$ cat config.mk
export PLATFORM = asap7
export DESIGN_NAME = lfsr_stream_gen
export DESIGN_NICKNAME = d
export VERILOG_FILES = /design/src/rtl/lfsr_pkg.sv /design/src/rtl/lfsr_advance.sv /design/src/rtl/lfsr_stream_gen.sv
export SDC_FILE = /design/constraint.sdc
export NUM_CORES = 1
export LEC_CHECK = 0
export BUFFER_PORTS_ARGS = -buffer_cell BUFx2_ASAP7_75t_R
export CAP_MARGIN = 20
export CORE_MARGIN = 1.5
export CORE_UTILIZATION = 40
export CORNER = BC
export DETAILED_ROUTE_END_ITERATION = 10
export SLEW_MARGIN = 40
export SYNTH_ARGS = -nofsm -noshare
export SYNTH_HDL_FRONTEND = slang
export SYNTH_SLANG_ARGS = --single-unit
$ cat constraint.sdc
# times in ps, capacitances in fF
create_clock -name clk -period 240 [get_ports clk]
set_input_delay 48 -clock clk [delete_from_list [all_inputs] [get_ports clk]]
set_output_delay 48 -clock clk [all_outputs]
set_load 2 [all_outputs]
$ cat src/rtl/lfsr_pkg.sv
// Shared LFSR helpers: legal parameter ranges and a single Galois step
// evaluated on a 64-bit container so any WIDTH from 3 to 64 can use it.
package lfsr_pkg;

    localparam int LFSR_WIDTH_MIN = 3;
    localparam int LFSR_WIDTH_MAX = 64;
    localparam int LFSR_STEP_MIN  = 1;

    // Returns {next_state, out_bit}; bits at or above width stay zero.
    function automatic logic [64:0] lfsr_step(input logic [63:0] state,
                                              input logic [63:0] poly,
                                              input int          width);
        logic [63:0] nxt;
        logic        fb;
        fb     = state[width-1];
        nxt    = '0;
        nxt[0] = fb;
        for (int k = 1; k < 64; k++) begin
            if (k < width) begin
                nxt[k] = state[k-1] ^ (poly[k] & fb);
            end
        end
        return {nxt, fb};
    endfunction

endpackage

$ cat src/rtl/lfsr_advance.sv
// Combinational stepper: applies STEP Galois steps to state in one cycle.
// bits[STEP-1] is the first bit shifted out.
module lfsr_advance
    import lfsr_pkg::*;
#(
    parameter int               WIDTH = 26,
    parameter logic [WIDTH-1:0] POLY  = 26'h182,
    parameter int               STEP  = 1
) (
    input  logic [WIDTH-1:0] state,
    output logic [WIDTH-1:0] next_state,
    output logic [STEP-1:0]  bits
);

    localparam logic [63:0] POLY_EXT = 64'(POLY);

    logic [63:0] walk;
    logic [64:0] step_r;

    always_comb begin
        walk             = '0;
        step_r           = '0;
        bits             = '0;
        walk[WIDTH-1:0]  = state;
        for (int i = 0; i < STEP; i++) begin
            step_r          = lfsr_step(walk, POLY_EXT, WIDTH);
            bits[STEP-1-i]  = step_r[0];
            walk            = step_r[64:1];
        end
        next_state = walk[WIDTH-1:0];
    end

endmodule

$ cat src/rtl/lfsr_stream_gen.sv
// Galois LFSR stream source with valid/ready output, seed load and wrap flag.
// Optional LFSR_ERR_INJ_EN adds err_inj to flip m_data[0] of one beat.
module lfsr_stream_gen
    import lfsr_pkg::*;
#(
    parameter int               WIDTH = 26,
    parameter logic [WIDTH-1:0] POLY  = 26'h182,
    parameter int               STEP  = 1
) (
    input  logic             clk,
    input  logic             rst_n,
    input  logic             enable,
    input  logic             load,
    input  logic [WIDTH-1:0] seed,
`ifdef LFSR_ERR_INJ_EN
    input  logic             err_inj,
`endif
    output logic             m_valid,
    input  logic             m_ready,
    output logic [STEP-1:0]  m_data,
    output logic [WIDTH-1:0] state,
    output logic             wrap
);

    if (WIDTH < LFSR_WIDTH_MIN || WIDTH > LFSR_WIDTH_MAX) begin : g_bad_width
        $error("lfsr_stream_gen: WIDTH out of range");
    end
    if (STEP < LFSR_STEP_MIN || STEP > WIDTH) begin : g_bad_step
        $error("lfsr_stream_gen: STEP out of range");
    end

    logic [WIDTH-1:0] state_q, state_d;
    logic [WIDTH-1:0] ref_seed_q, ref_seed_d;
    logic [STEP-1:0]  data_q, data_d;
    logic             valid_q, valid_d;
    logic             wrap_q, wrap_d;
    logic [WIDTH-1:0] adv_state;
    logic [STEP-1:0]  adv_bits;
    logic [WIDTH-1:0] load_val;
    logic [STEP-1:0]  inj_mask;
    logic             advance;

    lfsr_advance #(
        .WIDTH (WIDTH),
        .POLY  (POLY),
        .STEP  (STEP)
    ) u_advance (
        .state      (state_q),
        .next_state (adv_state),
        .bits       (adv_bits)
    );

    // A zero seed would lock the register up, so it is mapped to 1.
    assign load_val = (seed == '0) ? WIDTH'(1) : seed;
    assign advance  = enable & ~load & (~valid_q | m_ready);

`ifdef LFSR_ERR_INJ_EN
    logic err_pend_q, err_pend_d;

    assign inj_mask = STEP'(err_pend_q | err_inj);

    always_comb begin
        err_pend_d = err_pend_q | err_inj;
        if (load || (advance && state_q != '0)) begin
            err_pend_d = 1'b0;
        end
    end

    always_ff @(posedge clk) begin
        if (!rst_n) begin
            err_pend_q <= 1'b0;
        end else begin
            err_pend_q <= err_pend_d;
        end
    end
`else
    assign inj_mask = '0;
`endif

    always_comb begin
        state_d    = state_q;
        ref_seed_d = ref_seed_q;
        data_d     = data_q;
        wrap_d     = wrap_q;
        valid_d    = valid_q & ~m_ready;
        if (load) begin
            state_d    = load_val;
            ref_seed_d = load_val;
            valid_d    = 1'b0;
            wrap_d     = 1'b0;
        end else if (advance) begin
            // An all-zero state is recovered without presenting a beat.
            if (state_q == '0) begin
                state_d = WIDTH'(1);
            end else begin
                state_d = adv_state;
                data_d  = adv_bits ^ inj_mask;
                valid_d = 1'b1;
                wrap_d  = (adv_state == ref_seed_q);
            end
        end
    end

    always_ff @(posedge clk) begin
        if (!rst_n) begin
            state_q    <= WIDTH'(1);
            ref_seed_q <= WIDTH'(1);
            data_q     <= '0;
            valid_q    <= 1'b0;
            wrap_q     <= 1'b0;
        end else begin
            state_q    <= state_d;
            ref_seed_q <= ref_seed_d;
            data_q     <= data_d;
            valid_q    <= valid_d;
            wrap_q     <= wrap_d;
        end
    end

    assign m_valid = valid_q;
    assign m_data  = data_q;
    assign state   = state_q;
    assign wrap    = wrap_q;

endmodule

==> results by group, run 1 <==
Status
  • Status: finished clean

Global route
  • Grt ovf: 0
  • Grt M4 use: 1.618%
  • GRT Resource Usage Total: roughly 6.2%
  • First-pass GRT wire length: ~1.4 mm
  • GR peak layer: M2
  • Vias in the first global route: between 2,000 and 3,000
  • M3 Usage GRT: a little under an eighth
  • M2 Track Usage GR: between 10 and 15%
  • Largest net degree at the start of global routing: 55

STA
  • Final Setup Violations: 0
  • Worst Slack Setup Final: between 40 and 50 ps
  • Slew Limit Fails: 0
  • Setup tns final: 0 ps
  • Slew margin rel.: 59.01%
  • Tightest Pin Transition: between 100 and 150 ps
  • Max Freq: approximately 5.1 GHz
  • Crit share post-route: between 80% and 90%
  • Setup Skew: around 4.3 ps
  • Final Hold Fails: 0
  • RSZ-0062 raised after global routing: false
  • Crit path time final: roughly 200 ps
  • Fin Hold WS: 22.98 ps

Synthesis
  • Synth Instances: 333
  • Yosys cell types: 25
  • Cell area after synthesis: roughly 44 um2
  • Most frequent cell after synthesis: DFFHQNx1
  • Synthesized net count: 364
  • Avg Inst Size Synth: roughly 0.13 um2
  • Main synth FF type: DFFHQNx1
  • Asr flop ratio synth: 0%
  • Post-synth top cells: DFFHQNx1 (55), OA21x2 (51), INVx1 (32)
  • Synth top area cells: DFFHQNx1 (36%), OA21x2 (12%), XNOR2x2 (9.1%)
  • Seq cells post-synth: 55
  • Post-synth top area share: a little over a third
  • Seq/Total Area, Yosys: between 30% and 40%
  • Warning count from the yosys run: 1
  • Yosys top cell by area: DFFHQNx1

Job
  • Max-cap violations: 0

Clock network
  • Total CTS buffers: 5
  • Post-CTS setup repair buffer count: 0
  • Clock tree from TritonCTS: built
  • Clock Tree Root: BUFx2
  • H-tree depth: 2
  • Num Clock Sinks: 55
  • Hold bufs inserted after CTS: 0
  • Post-CTS sizing: 0
  • Clk slew on worst S/H paths: 35 ps
  • Latest clock arrival within the worst-skew pair: around 43 ps
  • CTS max path bufs: 2

Drt
  • DRT iter0 DRCs: 57
  • Wirelength per Cell: between 2 and 2.5 um
  • Vias per cell: ~6.7
  • Vias: ~3,000
  • Post-route ant nets: 0
  • Post-Route WL: about 940 um
  • DRC viols: 0
  • Drt pass-1 iters: 2

Final layout
  • Total Nets Final: 412
  • Antenna cells: 0
  • Ratio of cells with drive above 1 in the final layout: between 50% and 60%
  • Area grow syn2layout: 12.62%
  • Fin cells: ~460

Floorplanning
  • I/O pins: 60
  • Die height: roughly 14 um
  • Core area: 107.5 um2
  • Die ar.: 182.3 um2
  • Initial Util: 41.05%
  • Die X: between 10 and 15 um
  • Site row count: 38

Placed design
  • Hpwl dp: between 700 and 800 um
  • Dpl ws: 42.33 ps
  • Final Wtd Congestion: 0.5383
  • Placed cells: 450
  • # port buffers: around 60

Worst setup path
  • Worst path required time: 192 ps
  • Worst-case reg-to-reg path depth: 5
  • Critical path fanouts, max: 7
  • Worst r2r src: state[12]$_SDFFE_PN0P_
  • Crit path to: state[25]
  • Reg2reg end: wrap$_SDFFE_PP0P_
  • Setup Crit Path Kind: register to primary output
  • CP arrival: 149 ps
  • Critical Path End Type: primary output
  • CP startpoint kind: register
  • Critical path origin: state[25]$_SDFFE_PN0P_
  • R2R Setup Slk: slightly below 50 ps

Power
  • Power Total: ~760 uW
  • Peak supply drop: between 4 and 5 mV
  • Pwr Density: between 15,000 and 20,000 nW/um2
  • Pleak: 0.03154 uW

Min path
  • Class of the worst hold path: input port to register
-- through the flow --
step,utilization (%),cell area [um2]
2_1_floorplan,-,44.12
3_3_place_gp,45.54,48.95
3_5_place_dp,45.54,48.95
4_1_cts,46.23,49.69
5_1_grt,46.23,49.69
6_report,46.23,49.69
-- cell families after synthesis --
family / after synthesis / synth area share, %
and+or+nand+nor: 106 / 23.56
buffers and inverters: 56 / 8.328
DFF: 55 / 36.35
xor gates and xnor gates: 29 / 10.67
AOI/OAI and AO/OA: 87 / 21.08
-- layout make-up --
type / instances / area [um2]
clock buffer: 8 / 0.7436
fill: 565 / 57.80
inverter: 33 / 1.545
multi-input combinational: 222 / 24.41
sequential: 55 / 16.04
tap: 76 / 2.216
timing repair buffer: 64 / 4.739
-- worst max-delay path, stage by stage, from the launching register on --
cell and delay, ps:
DFFHQNx1 52, BUFx3 24, INVx1 12, BUFx2 17
-- power breakdown --
| group | internal (uW) | switching [uW] |
|---|---|---|
| clock network | 67.7 | 108 |
| registers | 367 | 26.5 |
| logic | 111 | 82.9 |
-- worst min path at each step --
stage / depth (start not counted) / startpoint / endpoint / slack (ps)
2_1_floorplan: 1 / ref_seed_q[0]$_SDFFE_PN1P_ / ref_seed_q[0]$_SDFFE_PN1P_ / 39
3_3_place_gp: 1 / ref_seed_q[0]$_SDFFE_PN1P_ / ref_seed_q[0]$_SDFFE_PN1P_ / 40
3_5_place_dp: 1 / ref_seed_q[0]$_SDFFE_PN1P_ / ref_seed_q[0]$_SDFFE_PN1P_ / 40
4_1_cts: 3 / m_ready / m_valid$_SDFF_PP0_ / 23
5_1_grt: 3 / m_ready / m_valid$_SDFF_PP0_ / 21
6_report: 3 / m_ready / m_valid$_SDFF_PP0_ / 23
-- state kept, by name, indices dropped and copies added, names as in the netlist --
| register | cells |
|---|---|
| m_data | 1 |
| m_valid | 1 |
| ref_seed_q | 26 |
| state | 26 |
| wrap | 1 |
-- layout by cell type, fill, tap and decap left out, drive strengths merged, types with 4 or more instances in the layout --
| cell | n |
|---|---|
| NOR2 | 24 |
| AND3 | 5 |
| XNOR2 | 29 |
| INV | 33 |
| OA211 | 28 |
| BUF | 72 |
| OR4 | 6 |
| AND4 | 10 |
| AND5 | 5 |
| AND2 | 24 |
| DFFHQN | 55 |
| OA21 | 51 |
| OAI21 | 4 |
| NAND2 | 28 |
| AO21 | 4 |
-- metal layers --
metal | share of wire (%) | up-vias | wire [um]
M6 | 0 | 0 | 0
M5 | 5.1 | 0 | 48
M1 | - | 1202 | -
M7 | 0 | - | 0
M3 | 46 | 122 | 428
M2 | 44 | 1695 | 415
M4 | 4.9 | 42 | 46
No activity file was read; power rests on OpenSTA's default activity.
==> inputs of run 2 (changes only) <==
==> constraint.sdc (replaced) <==
# times in ps, capacitances in fF
create_clock -name clk -period 165 [get_ports clk]
set_input_delay 33 -clock clk [delete_from_list [all_inputs] [get_ports clk]]
set_output_delay 33 -clock clk [all_outputs]
set_load 2 [all_outputs]
==> results by group, run 2 (synthesis gave the netlist of run 1 again) <==
Worst setup path
  • CP arrival: about 210 ps
  • Setup Crit Path Kind: register to register
  • Worst r2r src: state[3]$_SDFFE_PN0P_
  • Critical path fanouts, max: 2
  • Slowest CP cell: DFFHQNx1
  • Worst path required time: around 200 ps
  • R2R Setup Slk: -10 ps
  • Critical path's most frequent cell: BUFx3
  • Worst-case reg-to-reg path depth: 6
  • Critical Path End Type: register
  • Slowest cell delay on critical path: 43 ps
  • CP Cell Sequence: BUFx3, BUFx3, XNOR2x2, AND5x1, AND5x2, AO21x2
  • Reg2reg end: wrap$_SDFFE_PP0P_
  • CP startpoint kind: register

Drt
  • Drt pass-1 iters: 3
  • Vias: 3,284
  • DRC viols: 0
  • Post-route ant nets: 0
  • Wirelength per Cell: around 1.8 um
  • Vias per cell: 6.127
  • Post-Route WL: roughly 990 um
  • DRT iter0 DRCs: 40

Clock network
  • Num Clock Sinks: 55
  • Clock tree from TritonCTS: built
  • H-tree depth: 2
  • CTS max path bufs: 2
  • Clock Tree Root: BUFx2
  • Latest clock arrival within the worst-skew pair: 44 ps
  • Total CTS buffers: 5
  • Clk slew on worst S/H paths: 36 ps

Placed design
  • Final Wtd Congestion: ~0.55
  • Placed Instance Area: between 50 and 60 um2
  • Hpwl dp: around 760 um
  • Placed cells: between 500 and 600
  • # port buffers: slightly below 60

Min path
  • WHS Endpoint: ref_seed_q[19]$_SDFFE_PN0P_
  • Hold Path Depth: 3
  • Class of the worst hold path: input port to register
  • Min-delay src: seed[19]

Floorplanning
  • Initial Util: between 40 and 50%
  • I/O pins: 60
  • Site row count: 38
  • Die height: about 14 um
  • Die X: approximately 14 um
  • Die ar.: between 150 and 200 um2
  • Core area: between 100 and 150 um2

Power
  • Peak supply drop: 7.522 mV
  • Pleak: approximately 0.041 uW
  • Pwr Density: 20,370 nW/um2

Final layout
  • Commonest non-fill, non-tap cells in the layout: BUFx3 (92), DFFHQNx1 (55), OA21x2 (51)
  • Ratio of cells with drive above 1 in the final layout: between 60% and 70%
  • Area grow syn2layout: 30.93%
  • Final instance area: a little under 60 um2
  • Most common cell after layout, fill and taps aside: BUFx3
  • Total Nets Final: roughly 500
  • Antenna cells: 0
  • Fin cells: 536

STA
  • RSZ-0062 raised after global routing: true
  • Setup Skew: 4.509 ps
  • Setup tns final: -15.96 ps
  • Tightest Pin Transition: between 80 and 90 ps
  • Max Freq: about 5.7 GHz
  • Crit share post-route: 106.2%
  • Slew Limit Fails: 0
  • Crit path time final: roughly 180 ps
  • Worst Slack Setup Final: -10.21 ps
  • Final Hold Fails: 0
  • Final Setup Violations: 4
  • Slew margin rel.: around 72%

Global route
  • GRT Resource Usage Total: between 6 and 7%
  • Grt ovf: 0
  • Vias in the first global route: around 3,200
  • Largest net degree at the start of global routing: 55
  • First-pass GRT wire length: between 1.5 and 2 mm

Status
  • Status: finished, violations left
  • Failing checks: negative setup slack

Job
  • Max-cap violations: 0
==> run 2: cell count changes in the layout (fill, tap and decap cells not counted) <==
cell,change
INVx1,-21
INVx4,+2
BUFx12,-1
INVx3,+1
INVx2,+18
AO21x2,+1
BUFx2,-21
BUFx6f,+11
BUFx3,+87
BUFx4f,+2
AO21x1,-1
==> run 2: worst max path at each step <==
stage                                      start           endpoint  slack (ps)  depth (start not counted)
after floorplan           state[25]$_SDFFE_PN0P_  wrap$_SDFFE_PP0P_          -9                          6
after global placement    state[24]$_SDFFE_PN0P_  wrap$_SDFFE_PP0P_          -7                          5
after detailed placement  state[17]$_SDFFE_PN0P_  wrap$_SDFFE_PP0P_          -8                          5
after CTS                 state[25]$_SDFFE_PN0P_  wrap$_SDFFE_PP0P_          -8                          6
after global routing      state[25]$_SDFFE_PN0P_  wrap$_SDFFE_PP0P_         -13                          6
final                      state[3]$_SDFFE_PN0P_  wrap$_SDFFE_PP0P_         -10                          6
==> run 2: layout make-up <==
| cell class | instances | area (um2) |
|---|---|---|
| clock buffer | 8 | 0.6707 |
| tap | 76 | 2.216 |
| multi-input combinational | 222 | 24.42 |
| timing repair buffer | 142 | 12.50 |
| sequential | 55 | 16.04 |
| inverter | 33 | 1.925 |
| fill | 595 | 49.72 |
==> run 2: repair_timing <==
| action | in CTS | in global routing |
|---|---|---|
| endpoints found under the setup margin | 17 | 26 |
| resized for setup | 21 | 36 |
| hold buffers | 0 | 0 |
| setup buffers | 17 | 10 |
| endpoints found under the hold margin | 0 | 0 |
| pin swaps | 3 | 1 |
==> run 2: metrics by stage <==
| stage | setup WS [ps] | util, % | power (uW) | hold WS [ps] |
|---|---|---|---|---|
| floorplan | -9.118 | - | 819.1 | 39.15 |
| global placement | -7.389 | 49.91 | 917.9 | 50.44 |
| detailed placement | -7.726 | 49.91 | 917.8 | 50.56 |
| CTS | -8.329 | 52.20 | 1161 | 14.82 |
| global route | -12.63 | 53.74 | 1213 | 12.53 |
| finish | -10.21 | 53.74 | 1177 | 15.04 |
==> run 2: metal layers <==
metal  routed length [um]  GRT usage (%)
M7                      0              0
M2                    403          15.08
M3                    472          13.22
M4                     66          1.968
M6                      0              0
M5                     45          2.156
==> run 2: critical path, delay by kind of cell (launching register included) <==
family	cells	cell delay, ps
flip-flops	1	43
AO/OA/AOI/OAI	1	15
AND/OR/NAND/NOR	2	60
buffers and inverters	2	30
XOR/XNOR	1	20
==> run 2: where the power goes <==
group	switching, uW	leakage, uW	internal, uW	total (uW)
Sequential	27.4	0.00884	534	561
Clock	158	0.000435	78.3	236
Combinational	151	0.0317	228	380
Total	337	0.0410	840	1180
==> inputs of run 3 (changes only) <==
--- a/config.mk
+++ b/config.mk
@@ -11,6 +11,7 @@
 export CORE_UTILIZATION = 40
 export CORNER = BC
 export DETAILED_ROUTE_END_ITERATION = 10
+export SETUP_SLACK_MARGIN = 40.0
 export SLEW_MARGIN = 40
 export SYNTH_ARGS = -nofsm -noshare
 export SYNTH_HDL_FRONTEND = slang
==> results by group, run 3 (synthesis gave the netlist of run 1 again) <==
Final layout
  • Fillers: 582
  • Total Nets Final: between 500 and 600
  • Commonest non-fill, non-tap cells in the layout: BUFx3 (107), DFFHQNx1 (53), OA21x2 (51)
  • Antenna cells: 0
  • FF/Latch Area: 16.07 um2
  • Final instance area: roughly 64 um2
  • Ratio of cells with drive above 1 in the final layout: 75.66%
  • Multi-input gate area: about 26 um2
  • Area grow syn2layout: 45.51%
  • Most common cell after layout, fill and taps aside: BUFx3

STA
  • Tightest Pin Transition: 82.65 ps
  • Slew Limit Fails: 0
  • Worst Slack Setup Final: -9.707 ps
  • RSZ-0062 raised after global routing: true
  • Final Setup Violations: 6
  • Max Freq: approximately 5.7 GHz
  • Final Hold Fails: 0
  • Crit share post-route: 105.9%
  • Slew margin rel.: between 70% and 80%
  • Crit path time final: between 150 and 200 ps
  • Setup Skew: 4.436 ps

Drt
  • Drt pass-1 iters: 3
  • Vias per cell: about 6.2
  • Post-Route WL: between 1 and 1.5 mm
  • M2 Routed Length: 455 um
  • Wirelength per Cell: between 1.5 and 2 um
  • Vias: 3,531
  • Post-route ant nets: 0
  • DR WL M3: 546 um
  • DRC viols: 0
  • Routed wl M4: between 70 and 80 um
  • DRT iter0 DRCs: 72

Clock network
  • Total CTS buffers: 5
  • Clk slew on worst S/H paths: 37 ps
  • Clock tree from TritonCTS: built
  • Latest clock arrival within the worst-skew pair: 44 ps
  • CTS max path bufs: 2
  • H-tree depth: 2
  • Hold bufs inserted after CTS: 0
  • Num Clock Sinks: 55
  • Clock Tree Root: BUFx2

Min path
  • Class of the worst hold path: input port to register

Global route
  • Grt ovf: 0
  • GRT Resource Usage Total: 7.425%
  • First-pass GRT wire length: between 1.5 and 2 mm
  • Largest net degree at the start of global routing: 55
  • Vias in the first global route: roughly 3,400

Placed design
  • Hpwl dp: ~750 um
  • Dpl ws: -6.937 ps
  • Final Wtd Congestion: around 0.57
  • # port buffers: 59
  • Placed Instance Area: between 50 and 60 um2

Floorplanning
  • Site row count: 38
  • Die height: around 14 um
  • Initial Util: 41.05%
  • Core area: approximately 110 um2
  • I/O pins: 60
  • Die ar.: 182.3 um2
  • Die X: 13.50 um

Worst setup path
  • Critical Path End Type: register
  • Setup Crit Path Kind: register to register
  • Worst path required time: 202 ps
  • Critical path fanouts, max: 2
  • CP arrival: 212 ps
  • CP startpoint kind: register

Power
  • Peak supply drop: 7.520 mV
  • Power Total: ~1300 uW
  • Pwr Density: 19,920 nW/um2
  • Pleak: slightly below 0.05 uW

Status
  • Failing checks: negative setup slack
  • Status: finished, violations left

Job
  • Max-cap violations: 0
## run 3: layout make-up
cell class                      count  share of cell area [%]
Clock buffer                        8                   1.158
Inverter                           33                   3.157
Multi-Input combinational cell    222                   40.22
Sequential cell                    55                   25.03
Tap cell                           76                   3.452
Timing Repair Buffer              171                   26.98
## run 3: power breakdown
part           leakage, uW  switching (uW)  internal [uW]
Sequential         0.00892            28.2            534
Clock             0.000533             162           98.3
Combinational       0.0389             177            278
## run 3: worst max-delay path, stage by stage, from the launching register on
cell,delay (ps)
DFFHQNx1,46
BUFx3,18
BUFx3,13
XNOR2x2,21
AND5x2,29
AND5x2,26
AO21x2,15
## run 3: final timing paths
check / startpoint / endpoint / slack (ps) / cells past startpoint
worst max-delay path: state[8]$_SDFFE_PN0P_ / wrap$_SDFFE_PP0P_ / -10 / 6
worst max register to register: state[8]$_SDFFE_PN0P_ / wrap$_SDFFE_PP0P_ / -10 / 6
worst min register to register: ref_seed_q[10]$_SDFFE_PN0P_ / ref_seed_q[10]$_SDFFE_PN0P_ / 52 / 2
worst min-delay path: seed[20] / state[20]$_SDFFE_PN0P_ / 14 / 3
## run 3: metal layers
metal | up-vias | part of all wire, % | track usage [%]
M7 | - | 0 | 0
M6 | 0 | 0 | 0
M5 | 0 | 3.5 | 2.089
M4 | 39 | 6.6 | 2.383
M3 | 145 | 49 | 15.07
M2 | 1931 | 41 | 16.54
M1 | 1416 | - | -
## run 3: what timing repair did
action	4_1_cts	5_1_grt
gates resized for setup	90	12
pin swaps	16	11
setup buffers	44	9
setup endpoints to repair	57	58
endpoints found under the hold margin	0	0
gates cloned	6	0
## run 3: stage by stage
step / setup TNS [ps] / hold WS, ps / util [%] / instances
finish: -26.43 / 13.74 / 59.73 / 565
global route: -109.5 / 11.97 / 59.73 / 565
CTS: -20.77 / 13.60 / 58.59 / 556
detailed placement: -40.94 / 50.80 / 51.21 / 498
global placement: -58.55 / 50.54 / 51.21 / 498
floorplan: -9.112 / 39.15 / - / 333
